<file path="src/rtl/seq_divider.sv">
// Multi-cycle restoring shift-subtract divider, one quotient bit per clock, one op in flight.
// Latency: out_valid rises WIDTH edges after accept (divisor != 0), or on the accept edge itself (divisor == 0).
// Backpressure: result held in DONE until out_ready; in_ready is registered and rises on the DONE -> IDLE edge.
//
// Ports: clk/rst (sync active-high), in_valid/in_ready + dividend/divisor (request side),
//        out_valid/out_ready + quotient/remainder/div_by_zero (result side).
// Optional feature: define SEQ_DIVIDER_SIGNED_EN for two's-complement operands and results.
module seq_divider #(
    parameter int WIDTH = 8,
    parameter int CNT_W = $clog2(WIDTH + 1)
) (
    input  logic             clk,
    input  logic             rst,
    input  logic             in_valid,
    output logic             in_ready,
    input  logic [WIDTH-1:0] dividend,
    input  logic [WIDTH-1:0] divisor,
    output logic             out_valid,
    input  logic             out_ready,
    output logic [WIDTH-1:0] quotient,
    output logic [WIDTH-1:0] remainder,
    output logic             div_by_zero
);

    typedef enum logic [1:0] {
        IDLE = 2'd0,
        CALC = 2'd1,
        DONE = 2'd2
    } state_t;

    state_t           state;
    logic [WIDTH-1:0] r_q;      // partial remainder
    logic [WIDTH-1:0] q_q;      // dividend shifting out / quotient shifting in
    logic [WIDTH-1:0] d_q;      // divisor (magnitude in signed builds)
    logic [CNT_W-1:0] cnt;

    logic [WIDTH:0]   t;
    logic             ge;
    logic [WIDTH-1:0] r_nxt;
    logic [WIDTH-1:0] q_nxt;
    logic [WIDTH-1:0] q_fin;
    logic [WIDTH-1:0] r_fin;
    logic [WIDTH-1:0] a_op;
    logic [WIDTH-1:0] b_op;

    // The trial value keeps the full partial remainder plus one extra bit:
    // with a divisor above 2^(WIDTH-1) the remainder MSB can be set, and
    // dropping it would corrupt the compare.
    always_comb begin
        t     = {r_q, q_q[WIDTH-1]};
        ge    = (t >= {1'b0, d_q});
        r_nxt = ge ? (t[WIDTH-1:0] - d_q) : t[WIDTH-1:0];
        q_nxt = {q_q[WIDTH-2:0], ge};
    end

`ifdef SEQ_DIVIDER_SIGNED_EN
    logic neg_a;
    logic neg_b;

    // Iterate on magnitudes; the most-negative value maps onto itself, which
    // is still the correct unsigned magnitude, so -MIN / -1 wraps naturally.
    always_comb begin
        a_op  = dividend[WIDTH-1] ? -dividend : dividend;
        b_op  = divisor[WIDTH-1]  ? -divisor  : divisor;
        q_fin = (neg_a ^ neg_b) ? -q_nxt : q_nxt;
        r_fin = neg_a ? -r_nxt : r_nxt;
    end

    always_ff @(posedge clk) begin
        if (rst) begin
            neg_a <= 1'b0;
            neg_b <= 1'b0;
        end else if (state == IDLE && in_valid) begin
            neg_a <= dividend[WIDTH-1];
            neg_b <= divisor[WIDTH-1];
        end
    end
`else
    assign a_op  = dividend;
    assign b_op  = divisor;
    assign q_fin = q_nxt;
    assign r_fin = r_nxt;
`endif

    always_ff @(posedge clk) begin
        if (rst) begin
            state       <= IDLE;
            in_ready    <= 1'b1;
            out_valid   <= 1'b0;
            quotient    <= '0;
            remainder   <= '0;
            div_by_zero <= 1'b0;
            cnt         <= '0;
            r_q         <= '0;
            q_q         <= '0;
            d_q         <= '0;
        end else begin
            case (state)
                IDLE: begin
                    if (in_valid) begin
                        r_q      <= '0;
                        q_q      <= a_op;
                        d_q      <= b_op;
                        cnt      <= '0;
                        in_ready <= 1'b0;
                        if (divisor == '0) begin
                            // No iterations needed: publish the flagged result now.
                            state       <= DONE;
                            out_valid   <= 1'b1;
                            quotient    <= '1;
                            remainder   <= dividend;
                            div_by_zero <= 1'b1;
                        end else begin
                            state <= CALC;
                        end
                    end
                end
                CALC: begin
                    r_q <= r_nxt;
                    q_q <= q_nxt;
                    cnt <= cnt + 1'b1;
                    if (cnt == CNT_W'(WIDTH - 1)) begin
                        state       <= DONE;
                        out_valid   <= 1'b1;
                        quotient    <= q_fin;
                        remainder   <= r_fin;
                        div_by_zero <= 1'b0;
                    end
                end
                DONE: begin
                    if (out_ready) begin
                        state     <= IDLE;
                        out_valid <= 1'b0;
                        in_ready  <= 1'b1;
                    end
                end
                default: begin
                    state     <= IDLE;
                    out_valid <= 1'b0;
                    in_ready  <= 1'b1;
                end
            endcase
        end
    end

endmodule
</file>
<file path="config.mk">
export PLATFORM = asap7
export DESIGN_NAME = seq_divider
export DESIGN_NICKNAME = d
export VERILOG_FILES = /design/src/rtl/seq_divider.sv
export SDC_FILE = /design/constraint.sdc
export NUM_CORES = 1
export LEC_CHECK = 0
export ABC_AREA = 1
export BUFFER_PORTS_ARGS = -buffer_cell BUFx2_ASAP7_75t_R
export CELL_PAD_IN_SITES_DETAIL_PLACEMENT = 1
export CELL_PAD_IN_SITES_GLOBAL_PLACEMENT = 1
export CORE_ASPECT_RATIO = 0.6
export CORE_MARGIN = 0.5
export CORE_UTILIZATION = 33
export CORNER = TC
export DETAILED_ROUTE_END_ITERATION = 12
export PLACE_DENSITY = 0.72
export SLEW_MARGIN = 20
export SYNTH_ARGS = -nofsm -noshare
export SYNTH_HDL_FRONTEND = slang
export SYNTH_SLANG_ARGS = --single-unit
</file>
<file path="constraint.sdc">
# times in ps, capacitances in fF
create_clock -name clk -period 440 [get_ports clk]
set_clock_uncertainty 5 [all_clocks]
set_input_delay 132 -clock clk [delete_from_list [all_inputs] [get_ports clk]]
set_output_delay 132 -clock clk [all_outputs]
set_load 2 [all_outputs]
</file>
==> metrics.md, run 1 <==
| Metric | Value |
|---|---|
| Starting Density | `33.7%` |
| GRT Overall Usage | `6.89%` |
| Flop2flop setup slack | `74 ps` |
| DR DRC count | `0` |
| Yosys cell types | `33` |
| Place WS | `62.8 ps` |
| Pwr Density | `10600 nW/um^2` |
| # Post-CTS Setup Buffers | `0` |
| Vias in the first global route | `2798` |
| Crit path max-delay family | `compound AO/OA/AOI/OAI gates` |
| Fin crit share | `83.1%` |
| Nets@finish | `394` |
| Slew Limit Fails | `0` |
| Clock group share of total power | `18.9%` |
| Mean routed wirelength per cell | `1.88 um` |
| RSZ-0062 raised after global routing | `false` |
| PostCTS Resize Cnt | `0` |
| Clock Sinks | `49` |
| Placed Instance Area | `45.9 sq um` |
| Fillers | `749` |
| Hold path start | `out_valid` |
| Core area | `126 sq um` |
| Tightest Pin Transition | `124 ps` |
| # rows | `32` |
| # hold bufs at CTS | `0` |
| Htree depth | `2` |
| Critical path origin | `r_q[1]` |
| Grt ovf | `0` |
| CTS tree | `done` |
| Synthesized flop and latch total | `49` |
| Area Growth Syn to Fin | `11.3%` |
| Setup Viol. Count Final | `0` |
| CP max stage cell | `DFFHQNx1` |
| Peak supply drop | `1.99 mV` |
| Vias per cell | `6.66` |
| Hold Path Depth | `1` |
| First-pass GRT wire length | `1360 um` |
| Average size of a mapped cell | `0.125 sq um` |
| Fmax | `2730 MHz` |
| Most frequent cells in the layout | `49 x DFFHQNx1, 48 x INVx1, 38 x BUFx2` |
| Critical path data required time | `483 ps` |
| Max Cap Violations | `0` |
| Leakage | `39.2 nW` |
| Largest net degree at the start of global routing | `22` |
| Tmin final | `366 ps` |
| Cell count after placement | `430` |
| Vias post-DR | `2917` |
| CTS clk-pin slew, worst paths | `30 ps` |
| Int Pwr | `0.301 mW` |
| Worst setup margin | `74.3 ps` |
| Seq/Total Area, Yosys | `33.8%` |
| Crit-path most repeated cell | `AOI21x1` |
| Cts bufs inserted | `5` |
| Most common cell after layout, fill and taps aside | `DFFHQNx1` |
| CP Launch Type | `register` |
| Root buffer cell | `BUFx4` |
| Synth Net Count | `358` |
| Fin cells | `438` |
| Gp weighted congestion | `0.552` |
| Area of the die | `152 sq um` |
| CP Buf/Inv Count | `2` |
| Post-DP HPWL | `659 um` |
| Final Hold Viols | `0` |
| Finished Cell Area | `47.0 sq um` |
| Fraction of layout cells with a size suffix above 1 | `29.9%` |
| Antenna cells | `0` |
| Yosys warns | `1` |
| NetSw | `0.196 mW` |
| CP Class | `register to register` |
| Hold crit path type | `register to register` |
| CP peak stage delay | `76 ps` |
| FF-to-FF Start | `r_q[1]` |
| Detail Route Antenna Nets | `0` |
| Sw frac | `39.5%` |
| Clock Tree Buf Depth | `2` |
| Setup TNS | `0 ps` |
| Final core utilization | `37.4%` |
| FF-to-FF path depth | `10` |
| Die Height | `9.76 um` |
| Port buffer count | `38` |
| Critical path arrival | `408 ps` |
| Initial drt markers | `39` |
| Status | `completed` |
| Crit end category | `register` |
| IO Pins | `39` |
| Logic pwr share | `45.9%` |
| WL final | `825 um` |
| Relative slew slack | `61.2%` |
| Area of the multi-input gates | `24.1 sq um` |
| Worst path cell trace | `INVx1 -> NAND2x1 -> AOI21x1 -> AOI21x1 -> OAI21x1 -> AOI21x1 -> BUFx3 -> AND2x4 -> OAI21x1 -> AOI21x1` |
| Crit-path max FO | `14` |
| Drt first pass iters | `3` |
| Cells after synthesis | `337` |
| Horiz. Die Dim | `15.6 um` |
| Post-synthesis cell area | `42.2 sq um` |
| Sequential Area | `14.3 sq um` |
| Sequential share of power | `35.1%` |
| Crit. path cell count | `10` |
| Clock latency on the worst-skew pair | `59 ps` |
## kinds of logic after synthesis
logic type / share of synthesized area, %
xor gates and xnor gates: 5.73
and+or+nand+nor: 21.7
DFF: 33.8
adders and majority gates: 0.483
buffers and inverters: 9.15
AOI/OAI and AO/OA: 29.1
## cell usage after synthesis, drive strengths merged
master,n,area (sq um)
AOI221,7,1.43
AOI211,2,0.350
AOI21,35,4.08
OA211,8,0.933
OA22,1,0.146
AND2,23,2.13
NAND2,33,2.89
OA21,11,1.12
BUF,14,1.52
XNOR2,5,0.802
OR4,6,0.612
DFFHQN,49,14.3
NOR2,31,2.77
INV,51,2.35
OAI22,2,0.292
AO21,25,2.19
OR3,3,0.262
OAI21,15,1.75
FA,1,0.204
AND3,4,0.350
XOR2,10,1.62
NAND3,1,0.160
## sequential cells by signal, indices dropped and copies added, names as in the netlist
| signal | cells |
|---|---|
| q_q | 8 |
| d_q | 8 |
| state | 2 |
| div_by_zero | 1 |
| quotient | 8 |
| remainder | 8 |
| out_valid | 1 |
| in_ready | 1 |
| cnt | 4 |
| r_q | 8 |
## worst paths after layout
path	end
worst max-delay path	remainder[1]
worst min-delay path	out_valid
worst max register to register	remainder[1]
worst min register to register	out_valid
## through the flow
| stage | power (mW) | hold WS (ps) |
|---|---|---|
| after detailed placement | 0.411 | 50.5 |
| after global routing | 0.517 | 52.6 |
| after floorplan | 0.385 | 44.8 |
| final | 0.497 | 51.8 |
| after global placement | 0.408 | 53.5 |
| after CTS | 0.501 | 50.8 |
## final cells by class
cell class	instances	area share, %
clock buffers	7	2.26
inverters	51	5.00
repair buffers	43	6.95
well taps	64	3.97
flip-flops and latches	49	30.4
clock inverters	1	0.155
multi-input cells	223	51.3
## routing by layer
layer	wire (um)	GRT usage (%)	vias to the layer above
M7	0	0	-
M5	12	1.00	0
M2	440	19.5	1626
M6	0	0	0
M3	332	11.2	104
M4	40	2.12	21
M1	-	-	1166
## power by group through the flow
stage	clock network, mW	registers (mW)	logic [mW]
after floorplan	0	0.178	0.207
after global placement	0	0.181	0.228
after detailed placement	0	0.181	0.230
after CTS	0.0950	0.175	0.231
after global routing	0.0988	0.176	0.242
final	0.0940	0.175	0.228
(Power assumes the default switching activity.)
==> run 2: changes to the inputs <==
ABC_AREA = 0   (was 1)
clock period = 364 ps   (was 440 ps; I/O delays follow)
==> metrics.md, run 2 <==
| Metric | Value |
|---|---|
| Peak supply drop | `3.21 mV` |
| Top-count cell post-synth | `INVx1` |
| # rows | `32` |
| Post-synthesis cell area | `41.9 sq um` |
| Core area | `125 sq um` |
| Setup Viol. Count Final | `0` |
| Area Growth Syn to Fin | `15.1%` |
| Worst path cell trace | `XOR2x2 -> OR3x4 -> OR3x1 -> OA211x2 -> OAI21x1 -> AND5x1 -> OR3x1` |
| Crit end category | `register` |
| Post-synth ARST share | `0%` |
| Finished Cell Area | `48.3 sq um` |
| Tot Pwr | `0.555 mW` |
| IO Pins | `39` |
| Drt first pass iters | `4` |
| Horiz. Die Dim | `15.6 um` |
| Vias per cell | `7.01` |
| Post-DP HPWL | `694 um` |
| Fillers | `750` |
| Max Cap Violations | `0` |
| Status | `completed` |
| First-pass GRT wire length | `1460 um` |
| Leakage | `43.1 nW` |
| CP Launch Type | `register` |
| Cts bufs inserted | `5` |
| Most common cell after layout, fill and taps aside | `INVx1` |
| CTS tree | `done` |
| Largest cells by area after synthesis | `DFFHQNx1 34%, OA211x2 10%, AO21x1 6.3%` |
| Gp weighted congestion | `0.560` |
| Htree depth | `2` |
| Seq/Total Area, Yosys | `34.1%` |
| Critical path data required time | `408 ps` |
| Yosys warns | `1` |
| Hold crit path type | `register to register` |
| GRT Overall Usage | `7.48%` |
| Nets@finish | `406` |
| Antenna cells | `0` |
| Initial drt markers | `60` |
| Tightest Pin Transition | `111 ps` |
| Root buffer cell | `BUFx4` |
| Synthesized flop and latch total | `49` |
| Top_reg_cell synth | `DFFHQNx1` |
| CP Buf/Inv Count | `0` |
| Vias in the first global route | `2965` |
| CP peak stage delay | `70 ps` |
| Cells after synthesis | `335` |
| Detail Route Antenna Nets | `0` |
| Mean routed wirelength per cell | `2.02 um` |
| Average size of a mapped cell | `0.125 sq um` |
| Area of the die | `151 sq um` |
| Clock Sinks | `49` |
| Slew Limit Fails | `0` |
| Crit-path most repeated cell | `OR3x1` |
| CP Class | `register to register` |
| Worst setup margin | `8.88 ps` |
| Fraction of layout cells with a size suffix above 1 | `42.7%` |
| Cell taking the most area after synthesis | `DFFHQNx1` |
| Yosys top cell area share | `34.1%` |
| Post-synth top cells | `56 x INVx1, 49 x DFFHQNx1, 36 x OA211x2, 30 x AO21x1, 22 x NAND2x1` |
| Yosys cell types | `38` |
| Tmin final | `355 ps` |
| Clock latency on the worst-skew pair | `61 ps` |
| Area of the multi-input gates | `22.9 sq um` |
| Final Hold Viols | `0` |
| Relative slew slack | `65.2%` |
| CTS clk-pin slew, worst paths | `30 ps` |
| Fin crit share | `97.6%` |
| Vias post-DR | `3155` |
| Synth Net Count | `356` |
| Largest net degree at the start of global routing | `24` |
| Critical path arrival | `399 ps` |
| Crit-path max FO | `13` |
| Die Height | `9.73 um` |
| Clock Tree Buf Depth | `2` |
| WL final | `909 um` |
| DR DRC count | `0` |
| Port buffer count | `38` |
| CP max stage cell | `DFFHQNx1` |
| Pwr Density | `11500 nW/um^2` |
| Most frequent cells in the layout | `56 x INVx1, 49 x DFFHQNx1, 38 x BUFx2` |
| Sequential Area | `14.3 sq um` |
| Place WS | `-22.7 ps` |
| Fmax | `2820 MHz` |
| Placed Instance Area | `47.0 sq um` |
| Crit path max-delay family | `simple AND/OR/NAND/NOR gates` |
| PostCTS Resize Cnt | `0` |
| Grt ovf | `0` |
| Starting Density | `33.5%` |
run 2: timing repair:
action                                 4_1_cts  5_1_grt
endpoints found under the hold margin        0        0
setup buffers                                0        1
hold buffers                                 0        0
setup endpoints to repair                    0        1
run 2: metal layers:
layer	vias up	wire [um]	GRT usage [%]
M3	156	384	12.8
M1	1254	-	-
M4	29	62	2.31
M5	0	12	1.23
M2	1716	450	20.3
M7	-	0	0
M6	0	0	0
run 2: layout make-up:
class | instances | share of cell area (%)
inverter | 59 | 5.56
timing repair buffer | 66 | 11.2
multi-input combinational | 204 | 47.5
tap | 64 | 3.87
clock inverter | 2 | 0.363
sequential | 49 | 29.6
clock buffer | 6 | 1.96
run 2: worst paths after layout:
kind	from	end	slack (ps)	depth (start not counted)
worst min register to register	div_by_zero	div_by_zero	54	1
worst max register to register	d_q[0]	remainder[0]	9	7
worst min-delay path	div_by_zero	div_by_zero	54	1
worst max-delay path	d_q[0]	remainder[0]	9	7
run 2: where the power goes:
part | internal (mW) | leakage (nW) | switching (mW)
Sequential | 0.189 | 11.0 | 0.0155
Clock | 0.0552 | 1.52 | 0.0573
Combinational | 0.117 | 30.6 | 0.121
run 2: worst register-to-register path, stage delays in order, from the launching register on:
cell      delay, ps
DFFHQNx1         70
XOR2x2           34
OR3x4            48
OR3x1            30
OA211x2          48
OAI21x1          37
AND5x1           55
OR3x1            18
run 2: kinds of logic after synthesis:
logic type | synth area share, %
buffers and inverters | 11.3
AOI/OAI and AO/OA | 32.9
DFF | 34.1
adders and majority gates | 1.43
xor gates and xnor gates | 4.97
and+or+nand+nor | 15.3
run 2: stage by stage:
| step | std cells | hold WS [ps] | TNS, ps | utilization (%) |
|---|---|---|---|---|
| final | 450 | 54.2 | 0 | 38.6 |
| after global routing | 450 | 57.7 | -0.483 | 38.6 |
| after CTS | 449 | 54.3 | 0 | 38.5 |
| after detailed placement | 441 | 54.4 | -316 | 37.6 |
| after global placement | 441 | 54.4 | -270 | 37.6 |
| after floorplan | 335 | 51.9 | 0 | - |
==> run 3: changes to the inputs <==
ABC_AREA = 1   (was 0)
CORE_MARGIN = 0.75   (was 0.5)
==> metrics.md, run 3 (synthesized netlist as in run 1, its figures left out) <==
| Metric | Value |
|---|---|
| CTS clk-pin slew, worst paths | `30 ps` |
| Setup TNS | `0 ps` |
| Fmax | `2970 MHz` |
| Vias post-DR | `2941` |
| CP Launch Type | `register` |
| Gp weighted congestion | `0.565` |
| Starting Density | `33.5%` |
| CP Class | `register to register` |
| Worst path cell trace | `INVx1 -> NAND2x1 -> AOI21x1 -> AOI21x1 -> OAI21x1 -> AOI21x1 -> BUFx3 -> AND2x4 -> OAI21x1 -> AOI21x1` |
| IO Pins | `39` |
| CP max stage cell | `DFFHQNx1` |
| WL final | `860 um` |
| Detail Route Antenna Nets | `0` |
| Critical path data required time | `407 ps` |
| # rows | `32` |
| Critical path origin | `r_q[1]` |
| Most frequent cells in the layout | `49 x DFFHQNx1, 48 x INVx1, 38 x BUFx2` |
| Tmin final | `336 ps` |
| # Post-CTS Setup Buffers | `0` |
| CTS tree | `done` |
| Initial drt markers | `28` |
| Worst setup margin | `27.7 ps` |
| Relative slew slack | `65.5%` |
| CP peak stage delay | `75 ps` |
| Setup Viol. Count Final | `0` |
| Core area | `126 sq um` |
| Most common cell after layout, fill and taps aside | `DFFHQNx1` |
| Port buffer count | `38` |
| Leakage | `41.0 nW` |
| Final core utilization | `38.2%` |
| Horiz. Die Dim | `16.1 um` |
| Final Hold Viols | `0` |
| Slew Limit Fails | `0` |
| Status | `completed` |
| Critical path arrival | `379 ps` |
| Tightest Pin Transition | `110 ps` |
| Peak supply drop | `3.06 mV` |
| Vias in the first global route | `2875` |
| Pwr Density | `12700 nW/um^2` |
| Antenna cells | `0` |
| RSZ-0062 raised after global routing | `false` |
| Post-DP HPWL | `698 um` |
| DR DRC count | `0` |
| Clock Tree Buf Depth | `2` |
| Hold crit path type | `register to register` |
| Fraction of layout cells with a size suffix above 1 | `32.3%` |
| Place WS | `25.9 ps` |
| PostCTS Resize Cnt | `0` |
| Clock latency on the worst-skew pair | `59 ps` |
| Fillers | `775` |
| FF-to-FF Start | `r_q[1]` |
| Vias per cell | `6.52` |
| Hold path start | `out_valid` |
| Htree depth | `2` |
| Largest net degree at the start of global routing | `20` |
| Root buffer cell | `BUFx4` |
| Grt ovf | `0` |
| Drt first pass iters | `2` |
| Max Cap Violations | `0` |
| Die Height | `10.3 um` |
| Area of the die | `165 sq um` |
| Cts bufs inserted | `5` |
| GRT Overall Usage | `6.56%` |
| Crit-path max FO | `13` |
| Area Growth Syn to Fin | `13.8%` |
| Crit-path most repeated cell | `AOI21x1` |
| Nets@finish | `407` |
| Mean routed wirelength per cell | `1.91 um` |
| # hold bufs at CTS | `0` |
| First-pass GRT wire length | `1420 um` |
| Crit end category | `register` |
| Clock Sinks | `49` |
| Fin crit share | `92.4%` |
==> run 3: layer usage <==
| layer | part of all wire, % | global-route usage, % | routed length, um |
|---|---|---|---|
| M7 | 0 | 0 | 0 |
| M6 | 0 | 0 | 0 |
| M5 | 1.3 | 0.745 | 11 |
| M3 | 40 | 10.9 | 346 |
| M4 | 5.9 | 2.43 | 51 |
| M2 | 52 | 18.1 | 450 |
==> run 3: path summary, 6_finish.rpt <==
check / endpoint / slack, ps / cells past startpoint
max: r_q[1] / 28 / 10
min: out_valid / 46 / 1
max reg2reg: r_q[1] / 28 / 10
min reg2reg: out_valid / 46 / 1
==> run 3: through the flow <==
step / total power [mW] / instance area [sq um] / instances / hold WS [ps]
4_1_cts: 0.616 / 48.1 / 451 / 46.1
3_3_place_gp: 0.505 / 46.9 / 443 / 46.6
3_5_place_dp: 0.508 / 46.9 / 443 / 46.7
6_report: 0.612 / 48.1 / 451 / 45.8
5_1_grt: 0.638 / 48.1 / 451 / 47.7
2_1_floorplan: 0.466 / 42.2 / 337 / 44.8
==> run 3: power by group <==
group          internal, mW  switching [mW]
sequential            0.192          0.0165
clock                0.0585          0.0552
combinational         0.123           0.167
==> run 3: area by class of cell <==
class                      count  area (sq um)  share of cell area, %
clock inverter                 1        0.0729                  0.152
multi-input combinational    223          24.1                   50.1
inverter                      51          2.35                   4.88
sequential                    49          14.3                   29.7
tap                           64          1.87                   3.88
timing repair buffer          56          4.34                   9.04
clock buffer                   7          1.06                   2.21
==> run 3: worst max-delay path: cells and delay by family (launching register included) <==
family | cells | cell delay (ps)
AO/OA/AOI/OAI | 6 | 134
buffers and inverters | 2 | 66
AND/OR/NAND/NOR | 2 | 42
flip-flops | 1 | 75
